--- config.mk ---
export PLATFORM = asap7
export DESIGN_NAME = csa_accum_ctrl
export DESIGN_NICKNAME = d
export VERILOG_FILES = /design/src/rtl/csa_ctrl_pkg.sv /design/src/rtl/csa_3to2.sv /design/src/rtl/csa_accum_ctrl.sv
export SDC_FILE = /design/constraint.sdc
export NUM_CORES = 1
export LEC_CHECK = 0
export BUFFER_PORTS_ARGS = -buffer_cell BUFx4_ASAP7_75t_R
export CORE_UTILIZATION = 55
export CORNER = TC
export DETAILED_ROUTE_END_ITERATION = 6
export GPL_TIMING_DRIVEN = 0
export MAX_ROUTING_LAYER = M5
export PLACE_DENSITY = 0.74
export SYNTH_ARGS = -nofsm -noshare
export SYNTH_HDL_FRONTEND = slang
export SYNTH_SLANG_ARGS = --single-unit
--- constraint.sdc ---
# times in ps, capacitances in fF
create_clock -name clk -period 920 [get_ports clk]
set_clock_uncertainty 10 [all_clocks]
set_input_delay 46 -clock clk [delete_from_list [all_inputs] [get_ports clk]]
set_output_delay 46 -clock clk [all_outputs]
set_load 1 [all_outputs]
--- src/rtl/csa_ctrl_pkg.sv ---
// ----------------------------------------------------------------------------
// csa_ctrl_pkg
//   Shared types and constants for the carry-save accumulator controller.
//   - csa_state_t : sequencer states
//   - CSA_W_DEF / CSA_MAX_OPS_DEF : default operand width and burst length
//   - cnt_width() : width of an operand counter able to hold max_ops
//   - acc_width() : accumulator width; widened when CSA_OVF_EN is defined
//                   so the true sum never wraps inside the accumulator
// Configuration macro: CSA_OVF_EN
// ----------------------------------------------------------------------------
package csa_ctrl_pkg;

    typedef enum logic [1:0] {IDLE, ACCUM, RESOLVE, DONE} csa_state_t;

    localparam int CSA_W_DEF       = 32;
    localparam int CSA_MAX_OPS_DEF = 16;

    function automatic int cnt_width(input int max_ops);
        return $clog2(max_ops + 1);
    endfunction

    function automatic int acc_width(input int w, input int max_ops);
`ifdef CSA_OVF_EN
        return w + $clog2(max_ops);
`else
        return w;
`endif
    endfunction

endpackage

--- src/rtl/csa_3to2.sv ---
// ----------------------------------------------------------------------------
// csa_3to2
//   Combinational N-bit 3:2 compressor (carry-save adder row).
//   Ports:
//     a, b, c : in  [N-1:0] three addends
//     s       : out [N-1:0] bitwise sum a^b^c
//     cy      : out [N-1:0] majority carries shifted left by one; the carry
//                           out of bit N-1 is dropped (result mod 2^N)
//   Requires N >= 2.
// ----------------------------------------------------------------------------
module csa_3to2 #(
    parameter int N = 32
) (
    input  logic [N-1:0] a,
    input  logic [N-1:0] b,
    input  logic [N-1:0] c,
    output logic [N-1:0] s,
    output logic [N-1:0] cy
);

    // Only the low N-1 majority bits survive the shift, so the top one is
    // never formed.
    logic [N-2:0] w_maj;

    assign w_maj = (a[N-2:0] & b[N-2:0])
                 | (a[N-2:0] & c[N-2:0])
                 | (b[N-2:0] & c[N-2:0]);

    assign s  = a ^ b ^ c;
    assign cy = {w_maj, 1'b0};

endmodule

--- src/rtl/csa_accum_ctrl.sv ---
// ----------------------------------------------------------------------------
// csa_accum_ctrl
//   Accepts a burst of unsigned W-bit operands on a valid/ready stream, folds
//   each one into a redundant (sum, carry) accumulator through a 3:2
//   compressor, resolves the accumulator with one carry-propagate add at the
//   end of the burst and holds the result until the consumer takes it.
//   Reaching MAX_OPS operands ends the burst as if in_last had been set.
//   Ports:
//     clk       : in       clock, all state on the rising edge
//     rst       : in       synchronous active-high reset
//     in_valid  : in       operand beat valid
//     in_ready  : out      beat can be accepted (IDLE/ACCUM and no abort)
//     in_data   : in  [W]  operand
//     in_last   : in       beat closes the burst
//     abort     : in       discard the partial burst (IDLE/ACCUM only)
//     out_valid : out      result valid
//     out_ready : in       consumer takes the result
//     out_data  : out [W]  burst sum mod 2^W
//     out_cnt   : out [CW] operands in the burst
//     out_ovf   : out      true sum needed more than W bits
//   Configuration macro: CSA_OVF_EN -- widens the accumulator and drives
//   out_ovf; when undefined out_ovf is constant 0.
// ----------------------------------------------------------------------------
module csa_accum_ctrl
    import csa_ctrl_pkg::*;
#(
    parameter  int W       = CSA_W_DEF,
    parameter  int MAX_OPS = CSA_MAX_OPS_DEF,
    localparam int CW      = cnt_width(MAX_OPS)
) (
    input  logic          clk,
    input  logic          rst,
    input  logic          in_valid,
    output logic          in_ready,
    input  logic [W-1:0]  in_data,
    input  logic          in_last,
    input  logic          abort,
    output logic          out_valid,
    input  logic          out_ready,
    output logic [W-1:0]  out_data,
    output logic [CW-1:0] out_cnt,
    output logic          out_ovf
);

    localparam int AW = acc_width(W, MAX_OPS);

    csa_state_t    r_state;
    csa_state_t    w_next_state;
    logic [AW-1:0] r_sum;
    logic [AW-1:0] r_carry;
    logic [CW-1:0] r_op_cnt;
    logic          r_out_valid;
    logic [W-1:0]  r_out_data;
    logic [CW-1:0] r_out_cnt;

    logic [AW-1:0] w_in_ext;
    logic [AW-1:0] w_csa_s;
    logic [AW-1:0] w_csa_cy;
    logic [AW-1:0] w_final;
    logic          w_accept;
    logic          w_last;

    assign in_ready = ((r_state == IDLE) || (r_state == ACCUM)) && !abort;
    assign w_accept = in_valid && in_ready;
    // Hitting the operand limit closes the burst exactly like in_last.
    assign w_last   = in_last || ((r_op_cnt + CW'(1)) == CW'(MAX_OPS));
    assign w_in_ext = AW'(in_data);
    assign w_final  = r_sum + r_carry;

    csa_3to2 #(.N(AW)) u_csa (
        .a  (r_sum),
        .b  (r_carry),
        .c  (w_in_ext),
        .s  (w_csa_s),
        .cy (w_csa_cy)
    );

    // NOTE: every combinational output gets a default before the case so no
    // path through the block leaves it unassigned (which would infer a latch).
    always_comb begin
        w_next_state = r_state;
        case (r_state)
            IDLE, ACCUM: begin
                if (abort)
                    w_next_state = IDLE;
                else if (w_accept)
                    w_next_state = w_last ? RESOLVE : ACCUM;
            end
            RESOLVE: w_next_state = DONE;
            DONE: begin
                if (out_ready)
                    w_next_state = IDLE;
            end
            default: w_next_state = IDLE;
        endcase
    end

    // NOTE: sequential state uses non-blocking assignments so every register
    // samples pre-edge values regardless of statement order.
    always_ff @(posedge clk) begin
        if (rst)
            r_state <= IDLE;
        else
            r_state <= w_next_state;
    end

    // Result registers are reset too: out_data/out_cnt must read 0 until the
    // first result, not whatever the flops powered up with.
    always_ff @(posedge clk) begin
        if (rst) begin
            r_sum       <= '0;
            r_carry     <= '0;
            r_op_cnt    <= '0;
            r_out_valid <= 1'b0;
            r_out_data  <= '0;
            r_out_cnt   <= '0;
        end else begin
            case (r_state)
                IDLE, ACCUM: begin
                    if (abort) begin
                        r_sum    <= '0;
                        r_carry  <= '0;
                        r_op_cnt <= '0;
                    end else if (w_accept) begin
                        if (r_state == IDLE) begin
                            r_sum   <= w_in_ext;
                            r_carry <= '0;
                        end else begin
                            r_sum   <= w_csa_s;
                            r_carry <= w_csa_cy;
                        end
                        r_op_cnt <= r_op_cnt + CW'(1);
                    end
                end
                RESOLVE: begin
                    r_out_data  <= w_final[W-1:0];
                    r_out_cnt   <= r_op_cnt;
                    r_out_valid <= 1'b1;
                end
                DONE: begin
                    if (out_ready) begin
                        r_out_valid <= 1'b0;
                        r_sum       <= '0;
                        r_carry     <= '0;
                        r_op_cnt    <= '0;
                    end
                end
                default: ;
            endcase
        end
    end

`ifdef CSA_OVF_EN
    logic r_out_ovf;

    // Any bit above W in the widened sum means the true total did not fit.
    always_ff @(posedge clk) begin
        if (rst)
            r_out_ovf <= 1'b0;
        else if (r_state == RESOLVE)
            r_out_ovf <= |w_final[AW-1:W];
    end

    assign out_ovf = r_out_ovf;
`else
    assign out_ovf = 1'b0;
`endif

    assign out_valid = r_out_valid;
    assign out_data  = r_out_data;
    assign out_cnt   = r_out_cnt;

endmodule

After elaboration in Yosys (flattened, before gate mapping):

Index checks and enable logic that the tools add are counted.

* register bits: 109
* input bits: 38
* output and inout port bits: 40
* logic and storage cells: 54

* add/subtract/negate cells: 2
* equal/unequal tests: 6
* muxes and demuxes: 20
* bitwise gates (word level): 7
* reductions and logical operators: 12

Operator list (number)
* $mux 32: 7
* $pmux 32 s2: 2
* $and 31x31->31: 3
* $xor 32x32->32: 2
* $or 31x31->31: 2
* $add 32x32->32: 1
* $mux 5: 3
* $pmux 5 s2: 1
* $mux 2: 4
* $pmux 2 s3: 1
* $add 5x1->5 const B: 1
* $eq 5x5->1 const B: 1
* $eq 2x2->1 const B: 2
* $reduce_and 2->1: 2
* $reduce_bool 2->1: 2
* $ne 3x3->1 const B: 1
* $reduce_and 3->1: 1
* $eq 2x1->1 const B: 1
* $logic_and 1x1->1: 2
* $logic_not 2->1: 1
* $logic_or 1x1->1: 2
* $ne 2x2->1 const B: 1
* $pmux 1 s2: 1
* $reduce_or 2->1: 1
* 2 further kinds: 2

Depth between registers and ports, before layout:

Gate-level depths: netlist of the first run.

* depth in word-level cells: 7
* depth in mapped cells: 10

Modules after synthesis:

From an unflattened synthesis of the first run, not the netlist that was laid out.

* cell total of the unflattened synthesis: 1008
* area, all modules: 120.868 um2

By module, submodules not included
* csa_accum_ctrl: times used 1, cells each 911, area an instance 111.362 um2
* csa_3to2: times used 1, cells each 97, area an instance 9.506 um2

Worst setup path after synthesis of the first run:

OpenSTA, ideal clock, no wires.

* kind: reg-to-reg
* from: register r_carry[2]
* to: register r_out_data[31], in the netlist out_data[31]
* library setup time: 21.3 ps
* arrival time: 326.9 ps
* slack: 561.9 ps
* cell stages (with the launch flop): 10
* buffers on the path: 0
* clock period less this slack: 358.1 ps
* cell sequence: DFFHQNx1 INVx1 FAx1 MAJx2 MAJx2 OA21x2 OA211x2 OA211x2 OA21x2 AOI211x1

* cells in the longest elaborated chain, start to end: 1

RTL lines
* start, declared: RTL line csa_accum_ctrl.sv:50 `logic [AW-1:0] r_carry;`
* start signal, assigned: RTL line csa_accum_ctrl.sv:130 `r_carry <= w_csa_cy;`
* $add 32x32->32: RTL line csa_accum_ctrl.sv:68 `assign w_final = r_sum + r_carry;`
* end signal, assigned: RTL line csa_accum_ctrl.sv:136 `r_out_data <= w_final[W-1:0];`
* end, declared: RTL line csa_accum_ctrl.sv:53 `logic [W-1:0] r_out_data;`

Every way passes these cells.
A chain may end at the register's enable or synchronous reset.

Worst setup path in the final report of the first run:

* from: register r_carry[2]
* to: register r_out_data[25], in the netlist out_data[25]

The elaborated chain is that of the path after synthesis.

==> results.sh, run 1 <==
export IMPL_run_status="complete, no violations"
export IMPL_ys_ff_latch=108
export IMPL_clk_pin_slew_worst_paths_ps=40
export IMPL_drtIter0Drc=202
export IMPL_finalMaxSlewViolations=0
export IMPL_post_cts_resize_count=0
export IMPL_grt_pass1_wl_um=3900
export IMPL_per_instance_average_area_after_synthesis_um2=0.125
export IMPL_fin_setup_tns_ps=0
export IMPL_nFillCells=1204
export IMPL_start_util_pct=56.1
export IMPL_cts_buffers_inserted=9
export IMPL_m4_wirelength_um=217
export IMPL_post_synth_top_area_fraction_pct=27.1
export IMPL_total_wire_length_um=2480
export IMPL_synth_cell_count_leaders="INVx1 (120), DFFHQNx1 (108), OA21x2 (81), AND2x2 (76), NAND2x1 (60)"
export IMPL_fmax_mhz=2560
export IMPL_postSynthNetCount=1000
export IMPL_final_layout_size_suffix_gt1_share_pct=46.2
export IMPL_ys_top_cells_by_area="DFFHQNx1 (27%), OA21x2 (7.1%), AND2x2 (5.7%), FAx1 (5.4%), INVx1 (4.5%)"
export IMPL_placedInstanceArea_um2=127
export IMPL_vias_per_cell=7.49
export IMPL_cts_max_path_buffers=2
export IMPL_wire_per_inst_um=2.19
export IMPL_criticalPathCategory="register to register"
export IMPL_cp_buffers_inverters=1
export IMPL_worstPathCellList="INVx1 -> FAx1 -> MAJx2 -> MAJx2 -> OA21x2 -> OA211x2 -> OAI21x1 -> OR5x1 -> AND3x1"
export IMPL_count_of_pins_on_the_block_boundary=78
export IMPL_detailroute_wirelength_m3_um=1190
export IMPL_slew_headroom_pct=77.4
export IMPL_hp_class="primary input to register"
export IMPL_grt_pass1_vias=7633
export IMPL_numPortBuffers=76
export IMPL_worst_path_max_fanout=5
export IMPL_synthesis_area_um2=116
export IMPL_path_common_cell="MAJx2"
export IMPL_tritoncts_num_sinks=108
export IMPL_insertedDiodeCount=0
export IMPL_h_tree_depth=3
export IMPL_synth_flop_cell="DFFHQNx1"
export IMPL_insertion_delay_ps=73
export IMPL_floorplan_die_area_um2=274
export IMPL_grt_start_max_net_pins=23
export IMPL_cellPowerDensity_nw_per_um2=2470
export IMPL_worstSetupStartpointType="register"
export IMPL_place_gp_congestion=0.671
export IMPL_asyncSetResetFlopFracSynth_pct=0
export IMPL_crit_arrival_ps=440
export IMPL_worstPathRequired_ps=969
export IMPL_timing_hold_violations_final=0
export IMPL_timing_max_cap_violations=0
export IMPL_final_cell_area_um2=130
export IMPL_post_route_drc_count=0
export IMPL_synth_seq_area_share_pct=27.1
export IMPL_final_setup_viol_count=0
export IMPL_ant_nets=0
export IMPL_grt_remaining_overflow=0
export IMPL_groute_usage_overall_pct=14.1
export IMPL_cp_end_kind="register"
export IMPL_design_core_area_um2=207
export IMPL_critical_path_max_stage_delay_ps=70
export IMPL_uppermost_signal_routing_layer_after_detailed_routing="M5"
export IMPL_cell_type_contributing_the_most_total_cell_area_after_synthesis="DFFHQNx1"
export IMPL_static_leakage_power_nw=128
export IMPL_critPathTopFamily="compound AO/OA/AOI/OAI gates"
export IMPL_root_cell_of_the_clock_tree="BUFx4"
export IMPL_timing_final_crit_share_pct=42.5
export IMPL_synth_cell_type_count=40
export IMPL_worst_path_max_delay_cell="DFFHQNx1"
export IMPL_die_width_um=16.5
export IMPL_fp_dieH_um=16.5
export IMPL_hpwl_um=1990
export IMPL_wirelength_m2_um=1020
export IMPL_number_of_iterations_in_the_first_detailed_routing_pass=4
export IMPL_synthCells=931
export IMPL_layout_area_overhead_pct=11.8
export IMPL_placement_rows=53
export IMPL_max_slew_worst_pin_slew_ps=72.2
export IMPL_yosys_warnings=1
export IMPL_via_count=8463
export IMPL_rsz_0062_raised_after_global_routing="no"
export IMPL_post_synth_top_count_cell="INVx1"
export IMPL_final_net_count=1088
export IMPL_tritoncts="done"
export IMPL_final_critical_period_ps=391
export IMPL_ir_worst_vdd_uv=945
==> area by class of cell <==
| class | instances | area [um^2] | share of cell area (%) |
|---|---|---|---|
| Multi-Input combinational cell | 638 | 74.1 | 57.0 |
| Clock inverter | 7 | 1.90 | 1.46 |
| Tie cell | 1 | 0.0437 | 0.0336 |
| Inverter | 120 | 5.25 | 4.04 |
| Timing Repair Buffer | 77 | 7.83 | 6.02 |
| Sequential cell | 108 | 31.5 | 24.2 |
| Buffer | 64 | 5.42 | 4.17 |
| Tap cell | 106 | 3.09 | 2.38 |
| Clock buffer | 9 | 0.919 | 0.707 |
==> layout by cell type (no fill, tap or decap), drive strengths merged, types with 29 or more instances in the layout <==
cell / netlist / final
XNOR2: 43 / 43
OA21: 81 / 81
NAND2: 60 / 60
BUF: 64 / 150
XOR2: 31 / 31
DFFHQN: 108 / 108
INV: 120 / 122
AND2: 76 / 76
OA211: 34 / 34
AO32: 29 / 29
OAI22: 34 / 34
AO21: 40 / 40
OR2: 33 / 33
FA: 31 / 31
==> kinds of logic (layout without fill, tap and decap cells) <==
family | Yosys count | in the layout | synth area share, %
adder cells (fa/ha/maj) | 54 | 54 | 8.04
AO/OA/AOI/OAI | 262 | 262 | 25.9
AND/OR/NAND/NOR | 248 | 248 | 19.3
XOR/XNOR | 74 | 74 | 10.4
buffers and inverters | 184 | 277 | 9.18
flip-flops | 108 | 108 | 27.1
other | 1 | 1 | 0.0376
==> layer usage <==
layer  track usage, %  vias up
M1                  -     3261
M2               27.0     4658
M3               21.8      491
M4               1.98       53
M5               2.11        0
M6                  -        0
M7                  -        -
==> worst paths after layout <==
check             start           end  slack, ps  depth (start not counted)
max          r_carry[2]  out_data[25]        529                          9
min          in_data[0]    r_carry[1]          7                          4
max reg2reg  r_carry[2]  out_data[25]        529                          9
min reg2reg   out_valid     out_valid         55                          2
==> report_power, final <==
part	leakage, nW	total [mW]	internal [mW]	switching, mW
Combinational	102	0.0836	0.0412	0.0423
Sequential	23.9	0.152	0.147	0.00495
Clock	2.47	0.0852	0.0253	0.0599
==> stage by stage <==
stage | util (%) | hold slack [ps] | worst slack (ps) | std cells | total power, mW
after floorplan | - | 51.6 | 562 | 931 | 0.221
after global routing | 62.8 | 1.76 | 519 | 1130 | 0.330
after global placement | 61.4 | 55.8 | 534 | 1113 | 0.241
after detailed placement | 61.4 | 56.0 | 535 | 1113 | 0.242
after CTS | 62.8 | 4.90 | 530 | 1130 | 0.321
final | 62.8 | 7.06 | 529 | 1130 | 0.321
==> worst register-to-register path: cells and delay by family, from the launching register on <==
family / cells / stage delay, ps
adders and majority gates: 3 / 103
buffers and inverters: 1 / 31
AOI/OAI and AO/OA: 3 / 109
and+or+nand+nor: 2 / 55
DFF: 1 / 70
==> flip-flops by register name, summed over array words and instances (netlist names) <==
signal and count:
r_op_cnt 5, out_cnt 5, r_state 2, r_carry 31, out_valid 1, out_data 32, r_sum 32
==> timing repair <==
| item | CTS | global route |
|---|---|---|
| hold endpoints to repair | 1 | 0 |
| hold buffers | 1 | 0 |
| setup buffers | 0 | 0 |
| setup endpoints to repair | 0 | 0 |
Power figures use the tool's default switching activity.
==> run 2: changes to the inputs <==
==> constraint.sdc (replaced) <==
# times in ps, capacitances in fF
create_clock -name clk -period 390 [get_ports clk]
set_clock_uncertainty 10 [all_clocks]
set_input_delay 19.5 -clock clk [delete_from_list [all_inputs] [get_ports clk]]
set_output_delay 19.5 -clock clk [all_outputs]
set_load 1 [all_outputs]
==> run 2 against run 1 <==
  * Non-clock buffer count up 42
  * Fmax up 2.7%
  * Clock-buffer cell count unchanged
  * Die area unchanged
  * Sequential share of layout area down 0.56 points
  * Power up 140%
  * Critical path type unchanged
  * Largest power group unchanged
  * Highest routed layer unchanged
==> results.sh, run 2 (same netlist as run 1, synthesis figures left out) <==
export IMPL_place_gp_congestion=0.671
export IMPL_max_slew_worst_pin_slew_ps=72.2
export IMPL_hpwl_um=1990
export IMPL_total_wire_length_um=2510
export IMPL_clk_pin_slew_worst_paths_ps=39
export IMPL_count_of_pins_on_the_block_boundary=78
export IMPL_worstHoldPathCells=5
export IMPL_detailroute_wirelength_m3_um=1230
export IMPL_netSwitchingPower_uw=255
export IMPL_post_route_drc_count=0
export IMPL_floorplan_die_area_um2=274
export IMPL_static_leakage_power_nw=131
export IMPL_crit_arrival_ps=427
export IMPL_insertion_delay_ps=72
export IMPL_criticalPathCategory="register to register"
export IMPL_cts_max_path_buffers=2
export IMPL_switching_share_of_power_pct=33.4
export IMPL_grt_remaining_overflow=0
export IMPL_ir_worst_vdd_uv=2230
export IMPL_uppermost_signal_routing_layer_after_detailed_routing="M5"
export IMPL_start_util_pct=56.1
export IMPL_setup_reg_to_reg_worst_slack_ps=9
export IMPL_numPortBuffers=76
export IMPL_timing_final_crit_share_pct=97.7
export IMPL_worst_path_max_fanout=5
export IMPL_hold_path_endpoint="r_sum[30]"
export IMPL_insertedDiodeCount=0
export IMPL_seq_area_um2=31.5
export IMPL_final_cell_area_um2=133
export IMPL_number_of_iterations_in_the_first_detailed_routing_pass=4
export IMPL_via_count=8620
export IMPL_fp_dieH_um=16.5
export IMPL_wire_per_inst_um=2.14
export IMPL_rsz_0062_raised_after_global_routing="yes"
export IMPL_placement_setup_worst_slack_ps=4.52
export IMPL_fmax_mhz=2630
export IMPL_final_critical_period_ps=381
export IMPL_power_frac_clock_pct=26.4
export IMPL_wirelength_m2_um=1040
export IMPL_postLayoutCoreUtil_pct=64.3
export IMPL_timing_rr_start="r_carry[1]"
export IMPL_tritoncts="done"
export IMPL_grt_start_max_net_pins=23
export IMPL_reg2reg_depth=9
export IMPL_worstPathRequired_ps=437
export IMPL_cts_buffers_inserted=9
export IMPL_layout_area_overhead_pct=14.5
export IMPL_power_share_combinational_pct=26.7
export IMPL_placement_rows=53
export IMPL_placedInstanceArea_um2=127
export IMPL_final_cell_mix="INVx1 (119), DFFHQNx1 (108), BUFx2 (88)"
export IMPL_die_width_um=16.5
export IMPL_numPlacedInstances=1113
export IMPL_timing_max_cap_violations=0
export IMPL_h_tree_depth=3
export IMPL_cp_end_kind="register"
export IMPL_layout_setup_ws_ps=9.05
export IMPL_root_cell_of_the_clock_tree="BUFx4"
export IMPL_timing_hold_violations_final=0
export IMPL_nFillCells=1191
export IMPL_reg2reg_end="out_data[31]"
export IMPL_slew_headroom_pct=77.4
export IMPL_vias_per_cell=7.35
export IMPL_grt_pass1_vias=7836
export IMPL_m4_wirelength_um=200
export IMPL_grt_pass1_wl_um=3960
export IMPL_timing_hold_ws_ps=3.86
export IMPL_drtIter0Drc=191
export IMPL_worstSetupStartpointType="register"
export IMPL_layout_cells_most_common="INVx1"
export IMPL_design_core_area_um2=207
export IMPL_tritoncts_num_sinks=108
export IMPL_final_net_count=1130
export IMPL_finalMaxSlewViolations=0
export IMPL_stdcell_count=1172
export IMPL_hp_class="primary input to register"
export IMPL_power_internal_uw=508
export IMPL_final_setup_viol_count=0
export IMPL_hold_wc_startpoint="in_data[30]"
export IMPL_final_layout_size_suffix_gt1_share_pct=48.4
export IMPL_cellPowerDensity_nw_per_um2=5740
export IMPL_run_status="complete, no violations"
export IMPL_ant_nets=0
export IMPL_seq_power_share_pct=46.9
export IMPL_groute_usage_overall_pct=14.3
export IMPL_multi_input_comb_area_um2=74.1
-- run 2: worst max-delay path by stage --
stage,start,end,cells past startpoint
floorplan,r_carry[2],out_data[31],9
detailed placement,r_carry[2],out_data[25],9
CTS,r_carry[2],out_data[25],9
global placement,r_carry[2],out_data[25],9
global route,r_carry[1],out_data[25],9
finish,r_carry[1],out_data[31],9
-- run 2: metrics by stage --
step | total power [mW] | setup TNS (ps)
3_5_place_dp | 0.570 | 0
2_1_floorplan | 0.521 | 0
6_report | 0.764 | 0
4_1_cts | 0.764 | 0
3_3_place_gp | 0.569 | 0
5_1_grt | 0.784 | -3.84
-- run 2: cell type report --
| class | count | area share (%) |
|---|---|---|
| Buffer | 64 | 4.08 |
| Clock buffer | 9 | 0.690 |
| Clock inverter | 7 | 1.42 |
| Inverter | 120 | 3.95 |
| Multi-Input combinational cell | 638 | 55.6 |
| Sequential cell | 108 | 23.7 |
| Tap cell | 106 | 2.32 |
| Tie cell | 1 | 0.0329 |
| Timing Repair Buffer | 119 | 8.19 |
-- run 2: power groups by stage --
stage,combinational (mW),clock (mW),sequential (mW)
after floorplan,0.149,0,0.372
after global placement,0.196,0,0.373
after detailed placement,0.196,0,0.373
after CTS,0.204,0.202,0.358
after global routing,0.213,0.212,0.359
final,0.204,0.202,0.358
-- run 2: what timing repair did --
item	in CTS	in global routing
gates resized for setup	0	1
endpoints found under the hold margin	40	0
hold buffers	42	0
setup endpoints to repair	0	4
setup buffers	0	1
-- run 2: layer usage --
metal  track usage [%]  vias up
M3                22.2      473
M4                2.08       50
M2                27.0     4750
M1                   -     3347
M6                   -        0
M7                   -        -
M5                2.18        0
-- run 2: worst max-delay path, stage by stage, from the launching register on --
cell and delay (ps):
DFFHQNx1 78, NOR2x1 22, FAx1 29, MAJx2 37, MAJx2 30, OA21x2 32, OA211x2 40, OA211x2 43
OA21x2 28, AOI211x1 13
